<file path="src/rtl/bin_cnt_sweep_ctrl.sv">
// Sweep controller for the universal binary counter: walks the counter from a latched start to end value for a
// programmed number of passes. Optional per-step prescaler enabled by defining SWEEP_PRESCALE_EN.
module bin_cnt_sweep_ctrl #(
  parameter int N = 4,
  parameter int R = 4,
  parameter int P = 8
) (
  input  logic         clk,
  input  logic         rst,
  input  logic         cfg_valid,
  output logic         cfg_ready,
  input  logic [N-1:0] cfg_start,
  input  logic [N-1:0] cfg_end,
  input  logic [R-1:0] cfg_reps,
`ifdef SWEEP_PRESCALE_EN
  input  logic [P-1:0] cfg_presc,
`endif
  input  logic         abort,
  input  logic [N-1:0] q_in,
  output logic         cnt_syn_clr,
  output logic         cnt_load,
  output logic [N-1:0] cnt_d,
  output logic         cnt_en,
  output logic         cnt_up,
  output logic         busy,
  output logic         tc_pulse,
  output logic         done
);

  typedef enum logic [1:0] {
    IDLE = 2'd0,
    LOAD = 2'd1,
    RUN  = 2'd2
  } state_e;

  state_e       state_q;
  logic [N-1:0] start_q;
  logic [N-1:0] end_q;
  logic [R-1:0] reps_q;
  logic         up_q;
  logic [R-1:0] pass_q;
  logic [P-1:0] presc_cnt_q;
  logic [P-1:0] presc_val;
  logic         tick;
  logic         at_end;
  logic         last_pass;

`ifdef SWEEP_PRESCALE_EN
  logic [P-1:0] presc_q;

  always_ff @(posedge clk or posedge rst) begin
    if (rst) begin
      presc_q <= '0;
    end else if (state_q == IDLE && cfg_valid) begin
      presc_q <= cfg_presc;
    end
  end

  assign presc_val = presc_q;
`else
  // A zero reload keeps the prescale counter at 0, so every RUN cycle is a tick.
  assign presc_val = '0;
`endif

  assign tick      = (presc_cnt_q == '0);
  assign at_end    = (q_in == end_q);
  assign last_pass = (reps_q != '0) && ((pass_q + R'(1)) == reps_q);

  // NOTE: every output gets a default before the case so no path leaves one unassigned (no latches).
  always_comb begin
    cfg_ready   = (state_q == IDLE);
    busy        = (state_q != IDLE);
    cnt_d       = start_q;
    cnt_syn_clr = 1'b0;
    cnt_load    = 1'b0;
    cnt_en      = 1'b0;
    cnt_up      = 1'b0;
    tc_pulse    = 1'b0;
    done        = 1'b0;
    case (state_q)
      LOAD: begin
        if (abort) cnt_syn_clr = 1'b1;
        else       cnt_load    = 1'b1;
      end
      RUN: begin
        if (abort) begin
          cnt_syn_clr = 1'b1;
        end else begin
          cnt_up = up_q;
          if (tick) begin
            if (!at_end) begin
              cnt_en = 1'b1;
            end else begin
              tc_pulse = 1'b1;
              if (last_pass) done     = 1'b1;
              else           cnt_load = 1'b1;
            end
          end
        end
      end
      default: ;
    endcase
  end

  // NOTE: sequential state uses non-blocking assignments only, so all registers update together at the edge.
  always_ff @(posedge clk or posedge rst) begin
    if (rst) begin
      state_q     <= IDLE;
      start_q     <= '0;
      end_q       <= '0;
      reps_q      <= '0;
      up_q        <= 1'b0;
      pass_q      <= '0;
      presc_cnt_q <= '0;
    end else begin
      case (state_q)
        IDLE: begin
          if (cfg_valid) begin
            start_q <= cfg_start;
            end_q   <= cfg_end;
            reps_q  <= cfg_reps;
            up_q    <= (cfg_end >= cfg_start);
            pass_q  <= '0;
            state_q <= LOAD;
          end
        end
        LOAD: begin
          if (abort) begin
            state_q <= IDLE;
          end else begin
            presc_cnt_q <= presc_val;
            state_q     <= RUN;
          end
        end
        RUN: begin
          if (abort) begin
            state_q <= IDLE;
          end else begin
            presc_cnt_q <= tick ? presc_val : presc_cnt_q - P'(1);
            if (tc_pulse) pass_q  <= pass_q + R'(1);
            if (done)     state_q <= IDLE;
          end
        end
        default: state_q <= IDLE;
      endcase
    end
  end

endmodule

</file>
<file path="config.mk">
export PLATFORM = asap7
export DESIGN_NAME = bin_cnt_sweep_ctrl
export DESIGN_NICKNAME = d
export VERILOG_FILES = /design/src/rtl/bin_cnt_sweep_ctrl.sv
export SDC_FILE = /design/constraint.sdc
export NUM_CORES = 1
export LEC_CHECK = 0
export ABC_AREA = 1
export BUFFER_PORTS_ARGS = -buffer_cell BUFx2_ASAP7_75t_R
export CAP_MARGIN = 15
export CELL_PAD_IN_SITES_DETAIL_PLACEMENT = 0
export CELL_PAD_IN_SITES_GLOBAL_PLACEMENT = 2
export CORE_MARGIN = 3
export CORE_UTILIZATION = 40
export CORNER = BC
export DETAILED_ROUTE_END_ITERATION = 8
export GPL_TIMING_DRIVEN = 0
export PLACE_DENSITY = 0.92
export SYNTH_ARGS = -nofsm -noshare
export SYNTH_HDL_FRONTEND = slang
export SYNTH_SLANG_ARGS = --single-unit
</file>
<file path="constraint.sdc">
# times in ps, capacitances in fF
create_clock -name clk -period 340 [get_ports clk]
set_clock_uncertainty 10 [all_clocks]
set_input_delay 68 -clock clk [delete_from_list [all_inputs] [get_ports clk]]
set_output_delay 68 -clock clk [all_outputs]
set_load 0.5 [all_outputs]
</file>
==> reports/metrics.cfg, run 1 <==
[sta]
finalMaxSlewViolations = 0
slew-limit-headroom_pct = 48.2
fmax_ghz = 3.35
min_period_over_period_pct = 87.7
period_needed_ps = 298
finalHoldViolCount = 0
tightest_slew_ps = 166
fin_setup_tns_ps = 0
setup_violations = 0
rsz0062_at_grt = no

[final_layout]
fillCellCount = 357
n_antenna_cell = 0
drive_above_1_share_pct = 26.4
area_growth_pct = 21.3
mostFrequentLayoutCells = BUFx2, NOR2x1, DFFASRHQNx1, TIEHIx1, INVx1
fin_nets = 267
final_common_cell = BUFx2
fin_area_um2 = 30.3

[yosys]
synth_cells = 185
post-synth-top-area-cell = DFFASRHQNx1
synthTopCellsByArea = DFFASRHQNx1, NOR2x1, NAND2x1
avgSynthCellArea_um2 = 0.135
synth_comb_area_leader = simple AND/OR/NAND/NOR gates
yosys.cell_types.count = 27
synth-xor-area-share_pct = 4.56
synth-seq-cells = 27
synthAdderAreaFrac_pct = 0
ys_seq_area_share_pct = 41.0
async_flop_share_pct = 100
synth_compound_area_share_pct = 16.8
synth_ff_type = DFFASRHQNx1
yosys.area.top_type_share_pct = 41.0
yosys.area_share.simple_pct = 30.4
yosys_warnings = 1
synth.cell_area_um2 = 24.9

[global_routing]
globalRouteOverflowTotal = 0
track_usage_pct = 3.01
grt_pass1_wl_um = 744
grt_pass1_vias = 1515
grt_max_degree = 28

[power]
clkPwrFrac_pct = 12.7
power.leakage_nw = 14.3
power_density_nw_per_um2 = 13200
netSwitchingPower_mw = 0.165
p_int_mw = 0.234
power_switching_share_pct = 41.3
comb_power_share_pct = 47.0
ir_worst_vdd_v = 0.00218
seqPwrFrac_pct = 40.2

[clock_network]
hold_buffers = 0
clkTransAtPathRegs_ps = 33
cts_buffers = 3
cts_buffer_depth = 2
cts_tree = built
numClockSinks = 27
cts_root_buffer = BUFx2
cts_setup_buffers = 0
clock_latency_ps = 37
cts_resized = 0
htreeDepth = 1

[worst_setup_path]
r2r_start = state_q[0]$_DFFE_PP0P_
r2r_slack_ps = 136
cp-startpoint = state_q[0]$_DFFE_PP0P_
cpMostUsedCell = NOR2x1
cp.required_ps = 262
cp_data_arrival_time_ps = 220
slowest_stage = DFFASRHQNx1
critPathKind = flip-flop to output pin
worstPathMaxFanout = 8
path_cells = INVx4 -> NOR2x2 -> AND2x4 -> INVx1 -> NOR2x1 -> NAND2x1 -> NOR2x1 -> BUFx2
cp-end-kind = output pin
critPathLaunchType = flip-flop
cpPeakStageDelay_ps = 59

[job]
cap_violations = 0

[route]
drt_wl_total_um = 475
vias_per_cell = 5.26
drtIter0Drc = 35
wire_per_inst_um = 1.57
firstDrtPassIters = 2
ant_nets = 0
vias = 1589
drc = 0

[die]
die_area_um2 = 193
num_rows = 28
die_w_um = 13.9
initial_utilization_pct = 42.1
fp.dieH_um = 13.9
core_um2 = 59.2
io_pins = 32

[run_status]
status = finished, final reports clean

[place]
place_hpwl_um = 394
port-buffer-count = 31
routabilityCongestion = 0.523
dpl_cell_area_um2 = 30.0

[min_path]
hp-start = cfg_reps[3]
hold_path.class = input pin to flip-flop

[cell families (layout without fill, tap and decap cells)]
family	Yosys count	after routing
AOI/OAI and AO/OA	40	40
xor gates and xnor gates	7	7
other	1	27
buffers and inverters	33	68
DFF	27	27
and+or+nand+nor	77	77
[layout make-up]
| cell class | instances | area [um2] | area share (%) |
|---|---|---|---|
| Tie cell | 27 | 1.18 | 3.90 |
| Timing Repair Buffer | 31 | 2.26 | 7.47 |
| Clock buffer | 4 | 0.292 | 0.963 |
| Buffer | 5 | 0.423 | 1.40 |
| Sequential cell | 27 | 10.2 | 33.8 |
| Tap cell | 56 | 1.63 | 5.39 |
| Inverter | 28 | 1.33 | 4.38 |
| Multi-Input combinational cell | 124 | 12.9 | 42.7 |
[registers in the layout (all words and copies together), names as in the netlist]
name         cells
cnt_d            4
reps_q           4
end_q            4
state_q          2
presc_cnt_q      8
up_q             1
pass_q           4
[worst paths after layout]
check,cells past startpoint,endpoint
worst max-delay path,8,done
worst min-delay path,2,reps_q[3]$_DFFE_PP0P_
worst max register to register,8,presc_cnt_q[2]$_DFFE_PP0P_
worst min register to register,1,presc_cnt_q[7]$_DFFE_PP0P_
max in group asynchronous,2,state_q[0]$_DFFE_PP0P_
min in group asynchronous,2,cnt_d[3]$_DFFE_PP0P_
[cell usage after synthesis (2+ instances only)]
| master | n |
|---|---|
| AOI21x1 | 6 |
| AND2x2 | 4 |
| BUFx2 | 3 |
| AND3x1 | 5 |
| AO21x1 | 18 |
| OAI21x1 | 10 |
| DFFASRHQNx1 | 27 |
| AND2x4 | 2 |
| NOR3x1 | 2 |
| NAND3x1 | 2 |
| XOR2x2 | 6 |
| INVx4 | 2 |
| NAND2x1 | 23 |
| INVx1 | 25 |
| NOR2x2 | 3 |
| NOR2x1 | 33 |
| OA21x2 | 4 |
[power by group through the flow]
stage | clock network [mW] | logic [mW] | registers (mW)
detailed placement | 0 | 0.189 | 0.164
finish | 0.0508 | 0.188 | 0.160
CTS | 0.0521 | 0.190 | 0.161
floorplan | 0 | 0.162 | 0.161
global placement | 0 | 0.188 | 0.164
global route | 0.0557 | 0.199 | 0.163
[stage by stage]
step / hold slack, ps / cells / utilization, % / power, mW / worst slack, ps
after floorplan: 28.4 / 211 / - / 0.323 / 107
after global placement: 29.8 / 298 / 50.6 / 0.352 / 75.1
after detailed placement: 30.4 / 298 / 50.6 / 0.353 / 74.5
after CTS: 28.9 / 302 / 51.1 / 0.403 / 39.7
after global routing: 26.7 / 302 / 51.1 / 0.417 / 31.4
final: 29.0 / 302 / 51.1 / 0.399 / 41.9
[layer usage]
metal / routed length, um / global-route usage, % / up-vias
M1: - / - / 665
M2: 186 / 6.39 / 852
M3: 188 / 4.72 / 58
M4: 73 / 2.44 / 14
M5: 26 / 1.49 / 0
M6: 0 / 0 / 0
M7: 0 / 0 / -
[critical path, delay by kind of cell, from the launching register on]
kind                   cells  cell delay, ps
buffers and inverters      3              42
flip-flops                 1              59
AND/OR/NAND/NOR            5              81
(Power assumes the default switching activity.)
==> inputs of run 2 (changes only) <==
--- a/config.mk
+++ b/config.mk
@@ -5,7 +5,7 @@
 export SDC_FILE = /design/constraint.sdc
 export NUM_CORES = 1
 export LEC_CHECK = 0
-export ABC_AREA = 1
+export ABC_AREA = 0
 export BUFFER_PORTS_ARGS = -buffer_cell BUFx2_ASAP7_75t_R
 export CAP_MARGIN = 15
 export CELL_PAD_IN_SITES_DETAIL_PLACEMENT = 0
@@ -15,7 +15,7 @@
 export CORNER = BC
 export DETAILED_ROUTE_END_ITERATION = 8
 export GPL_TIMING_DRIVEN = 0
-export PLACE_DENSITY = 0.92
+export PLACE_DENSITY = 0.91
 export SYNTH_ARGS = -nofsm -noshare
 export SYNTH_HDL_FRONTEND = slang
 export SYNTH_SLANG_ARGS = --single-unit
==> run 2 against run 1 <==
Area after synthesis down 6.5%. Routed wire length down 2.5%. Die area is 3.7% lower. Global-route usage rose by 0.12 points. Via count fell by 3.2%. Flip-flop and latch count did not move. Hold slack better by 2.3 ps. Count of clock-buffer cells in the layout unchanged.
==> reports/metrics.cfg, run 2 <==
[run_status]
status = finished, final reports clean

[worst_setup_path]
r2r_end = presc_cnt_q[6]$_DFFE_PP0P_
r2r_slack_ps = 131
cp_data_arrival_time_ps = 240
cp.required_ps = 262
cp-end-kind = output pin
worstPathMaxFanout = 5
critPathKind = flip-flop to output pin
r2r_cells = 5
r2r_start = state_q[1]$_DFFE_PP0P_
critPathLaunchType = flip-flop

[sta]
finalMaxSlewViolations = 0
fin_setup_tns_ps = 0
period_needed_ps = 318
tightest_slew_ps = 169
slew-limit-headroom_pct = 47.2
setup_violations = 0
min_period_over_period_pct = 93.4
finalHoldViolCount = 0
fmax_ghz = 3.15
rsz0062_at_grt = no

[power]
ir_worst_vdd_v = 0.00251
power_density_nw_per_um2 = 15100
power.leakage_nw = 14.5

[die]
initial_utilization_pct = 42.3
num_rows = 27
die_area_um2 = 186
fp.dieH_um = 13.6
io_pins = 32
core_um2 = 55.1
die_w_um = 13.6

[yosys]
yosys.area.top_type_share_pct = 43.9
ys_seq_area_share_pct = 43.9
synth.cell_area_um2 = 23.3
synthTopCellsByCount = DFFASRHQNx1, INVx1, OA21x2
post-synth-top-area-cell = DFFASRHQNx1
synth_ff_type = DFFASRHQNx1
synthTopCellsByArea = DFFASRHQNx1, OA21x2, NAND2x1
avgSynthCellArea_um2 = 0.147
async_flop_share_pct = 100
yosys.cell_types.count = 34
yosys_warnings = 1
synth-seq-cells = 27
synth_cells = 159
yosysMostFrequentCell = DFFASRHQNx1

[clock_network]
clkTransAtPathRegs_ps = 33
numClockSinks = 27
hold_buffers = 0
cts_resized = 0
cts_buffer_depth = 2
cts_tree = built
cts_setup_buffers = 0
clock_latency_ps = 38
cts_buffers = 3
htreeDepth = 1
cts_root_buffer = BUFx2

[final_layout]
fin_nets = 241
area_growth_pct = 22.6
drive_above_1_share_pct = 41.8
fin_area_um2 = 28.6
final_common_cell = BUFx2
top_register = presc_cnt_q
n_antenna_cell = 0
mostFrequentLayoutCells = BUFx2, DFFASRHQNx1, TIEHIx1, INVx1, OA21x2
largest_register_ffs = 8

[min_path]
hold_path.class = input pin to flip-flop
hold_path_end = reps_q[0]$_DFFE_PP0P_
holdPathStages = 2
hp-start = cfg_reps[0]

[route]
drt_wl_total_um = 463
routed-wl-m3_um = 202
wire_per_inst_um = 1.69
vias = 1538
wl_m2_um = 168
vias_per_cell = 5.61
firstDrtPassIters = 2
ant_nets = 0
drc = 0
route.m4.wl_um = 68
drtIter0Drc = 40
dr.max_layer_used = M5

[global_routing]
grt_max_degree = 28
grt_pass1_wl_um = 745
globalRouteOverflowTotal = 0
track_usage_pct = 3.13
grt_pass1_vias = 1524

[place]
routabilityCongestion = 0.534
port-buffer-count = 31
place_hpwl_um = 384
dpl_cell_area_um2 = 28.3

[job]
cap_violations = 0

-- run 2: changes by cell type after synthesis, moves of 3 or more --
cell and change:
AND2x2 +7, AND4x1 +6, AO21x1 -14, AOI21x1 -3, INVx1 -4, NAND2x1 -8
NOR2x1 -29, NOR2x2 -3, OA21x2 +13, OAI21x1 -7, OR2x2 +5, OR3x1 +4
XNOR2x1 +3, XNOR2x2 +4
-- run 2: critical path, stage by stage (launching register included) --
cell and delay (ps):
DFFASRHQNx1 61, OR3x1 34, NAND2x1 18, XNOR2x2 26
OA211x2 31, AND2x2 17, BUFx2 13
-- run 2: worst max-delay path by stage --
stage                       to  slack (ps)             startpoint  cells after the start
final                     done          22  pass_q[0]$_DFFE_PP0P_                      6
after global routing      done          11  pass_q[0]$_DFFE_PP0P_                      6
after CTS                 done          22  pass_q[0]$_DFFE_PP0P_                      6
after detailed placement  done          69  pass_q[0]$_DFFE_PP0P_                      6
after global placement    done          69  pass_q[0]$_DFFE_PP0P_                      6
after floorplan           done          90  pass_q[0]$_DFFE_PP0P_                      5
-- run 2: layout make-up --
cell class / count / area, um2
Fill cell: 329 / 26.5
Clock buffer: 4 / 0.292
Multi-Input combinational cell: 104 / 11.6
Tap cell: 54 / 1.57
Buffer: 5 / 0.467
Sequential cell: 27 / 10.2
Timing Repair Buffer: 31 / 2.26
Tie cell: 27 / 1.18
Inverter: 22 / 0.977
-- run 2: routing by layer --
metal  track usage [%]  vias up
M7                   0        -
M6                   0        0
M5                1.14        0
M4                2.55       23
M3                5.42       56
M2                6.34      851
M1                   -      608
-- run 2: cell families (layout without fill, tap and decap cells) --
| group | after synthesis | in the layout | share of synthesized area, % |
|---|---|---|---|
| compound gates | 36 | 36 | 17.8 |
| xor+xnor | 13 | 13 | 9.25 |
| buf+inv | 27 | 62 | 6.19 |
| flops | 27 | 27 | 43.9 |
| other cells | 1 | 27 | 0.188 |
| simple gates | 55 | 55 | 22.7 |
-- run 2: stage by stage --
step	power, mW	cells	worst slack [ps]	utilization [%]	hold WS [ps]
floorplan	0.349	185	90.4	-	30.2
global placement	0.382	270	68.8	51.3	31.2
detailed placement	0.384	270	68.6	51.3	31.5
CTS	0.434	274	22.1	51.9	31.1
global route	0.449	274	11.3	51.9	28.8
finish	0.431	274	22.4	51.9	31.4
-- run 2: where the power goes --
group          switching (mW)  total, mW  internal [mW]
sequential             0.0322      0.179          0.147
clock                  0.0350     0.0509         0.0159
combinational          0.0839      0.201          0.117
==> inputs of run 3 (changes only) <==
--- a/config.mk
+++ b/config.mk
@@ -11,11 +11,11 @@
 export CELL_PAD_IN_SITES_DETAIL_PLACEMENT = 0
 export CELL_PAD_IN_SITES_GLOBAL_PLACEMENT = 2
 export CORE_MARGIN = 3
-export CORE_UTILIZATION = 40
+export CORE_UTILIZATION = 37
 export CORNER = BC
 export DETAILED_ROUTE_END_ITERATION = 8
 export GPL_TIMING_DRIVEN = 0
-export PLACE_DENSITY = 0.91
+export PLACE_DENSITY = 0.86
 export SYNTH_ARGS = -nofsm -noshare
 export SYNTH_HDL_FRONTEND = slang
 export SYNTH_SLANG_ARGS = --single-unit
==> constraint.sdc (replaced) <==
# times in ps, capacitances in fF
create_clock -name clk -period 360 [get_ports clk]
set_clock_uncertainty 10 [all_clocks]
set_input_delay 72 -clock clk [delete_from_list [all_inputs] [get_ports clk]]
set_output_delay 72 -clock clk [all_outputs]
set_load 0.5 [all_outputs]
==> run 3 against run 2 <==
Critical path depth unchanged. Combinational power decreased by 6%. Final cell count rose by 0.73%. Clock power down 3%. Sequential share of layout area down 0.073 points. Register-to-register slack better by 17 ps. Critical endpoint unchanged. Largest cell class unchanged. Largest power group unchanged.
==> reports/metrics.cfg, run 3 (synthesis results as in run 2) <==
[worst_setup_path]
r2r_cells = 5
critPathKind = flip-flop to output pin
path_buf_inv = 1
cp_top_family = simple AND/OR/NAND/NOR gates
slowest_stage = DFFASRHQNx1
cpPeakStageDelay_ps = 62
critPathLaunchType = flip-flop
path_cells = OR3x1 -> NAND2x1 -> XNOR2x2 -> OA211x2 -> AND2x2 -> BUFx2
cp-end-kind = output pin
cp.required_ps = 278
cp_data_arrival_time_ps = 242
worstPathMaxFanout = 5
crit_cells = 6

[route]
wire_per_inst_um = 1.67
drc = 0
vias_per_cell = 5.53
wl_m2_um = 178
drt_wl_total_um = 462
route.m4.wl_um = 82
ant_nets = 0
vias = 1526
drtIter0Drc = 21
routed-wl-m3_um = 175
firstDrtPassIters = 4

[final_layout]
drive_above_1_share_pct = 41.8
final_common_cell = BUFx2
n_antenna_cell = 0
fin_cells = 276
largest_register_ffs = 8
fin_area_um2 = 28.6
mostFrequentLayoutCells = BUFx2, DFFASRHQNx1, TIEHIx1, INVx1, OA21x2
top_register = presc_cnt_q
final-seq-area_um2 = 10.2
multi_input_area_um2 = 11.6
fin_nets = 241
fillCellCount = 362
area_growth_pct = 22.8

[sta]
slew-limit-headroom_pct = 46.5
period_needed_ps = 324
finalHoldViolCount = 0
fin_setup_tns_ps = 0
min_period_over_period_pct = 90.1
holdWs_ps = 31.9
tightest_slew_ps = 171
finalMaxSlewViolations = 0
fmax_ghz = 3.08
rsz0062_at_grt = no
setup_violations = 0

[die]
die_w_um = 13.9
fp.dieH_um = 13.9
io_pins = 32
initial_utilization_pct = 39.1
die_area_um2 = 194
core_um2 = 59.6
num_rows = 28

[min_path]
hold_path.class = flip-flop to flip-flop
holdPathStages = 1

[run_status]
status = finished, final reports clean

[power]
power_switching_share_pct = 35.1
power.leakage_nw = 14.5
ir_worst_vdd_v = 0.00212
clkPwrFrac_pct = 12.1
comb_power_share_pct = 46.3
netSwitchingPower_mw = 0.143
p_int_mw = 0.264
power_density_nw_per_um2 = 14200
p_total_mw = 0.407
seqPwrFrac_pct = 41.6

[job]
cap_violations = 0

[global_routing]
use_m4_pct = 2.78
globalRouteOverflowTotal = 0
grt_pass1_wl_um = 739
m2_usage_pct = 6.23
grt_pass1_vias = 1467
top_usage_layer = M2
grt_max_degree = 28
track_usage_pct = 3.01
m3_usage_pct = 4.70

[clock_network]
cts_buffers = 3
clock_latency_ps = 38
numClockSinks = 27
hold_buffers = 0
cts_buffer_depth = 2
cts_setup_buffers = 0
cts_root_buffer = BUFx2
clkTransAtPathRegs_ps = 35
cts_tree = built
htreeDepth = 1
cts_resized = 0

[place]
place_inst = 272
dpl_cell_area_um2 = 28.4
port-buffer-count = 31
place_hpwl_um = 381
routabilityCongestion = 0.554

==> run 3: cell counts in the layout (fill, tap and decap cells not counted) <==
Identical to the previous run, type by type.
==> run 3: path summary, 6_finish.rpt <==
path                                             start                          to  slack (ps)
worst max-delay path             pass_q[0]$_DFFE_PP0P_                        done          36
worst min-delay path             pass_q[3]$_DFFE_PP0P_       pass_q[3]$_DFFE_PP0P_          32
worst max register to register  state_q[1]$_DFFE_PP0P_  presc_cnt_q[6]$_DFFE_PP0P_         147
worst min register to register   pass_q[3]$_DFFE_PP0P_       pass_q[3]$_DFFE_PP0P_          32
max in group asynchronous                          rst  presc_cnt_q[6]$_DFFE_PP0P_         251
min in group asynchronous                          rst        cnt_d[3]$_DFFE_PP0P_          62
==> run 3: layer usage <==
layer	vias up	part of all wire (%)
M7	-	0
M6	0	0
M5	2	5.4
M4	21	18
M3	68	38
M2	826	39
M1	609	-
==> run 3: through the flow <==
step	util [%]	worst slack [ps]
after floorplan	-	106
after CTS	48.1	35.2
after global placement	47.6	83.6
after detailed placement	47.6	82.0
after global routing	48.1	27.6
final	48.1	35.6
==> run 3: area by class of cell <==
| type | count | share of cell area [%] |
|---|---|---|
| plain buffers | 5 | 1.63 |
| clock buffers | 4 | 1.02 |
| inverters | 22 | 3.41 |
| multi-input cells | 104 | 40.5 |
| flip-flops and latches | 27 | 35.7 |
| well taps | 56 | 5.70 |
| tie cells | 27 | 4.12 |
| repair buffers | 31 | 7.89 |
==> run 3: power groups by stage <==
stage	Clock [mW]	Sequential, mW	Combinational [mW]
finish	0.0492	0.169	0.189
global route	0.0533	0.172	0.199
CTS	0.0497	0.170	0.190
detailed placement	0	0.173	0.190
global placement	0	0.172	0.189
floorplan	0	0.169	0.161
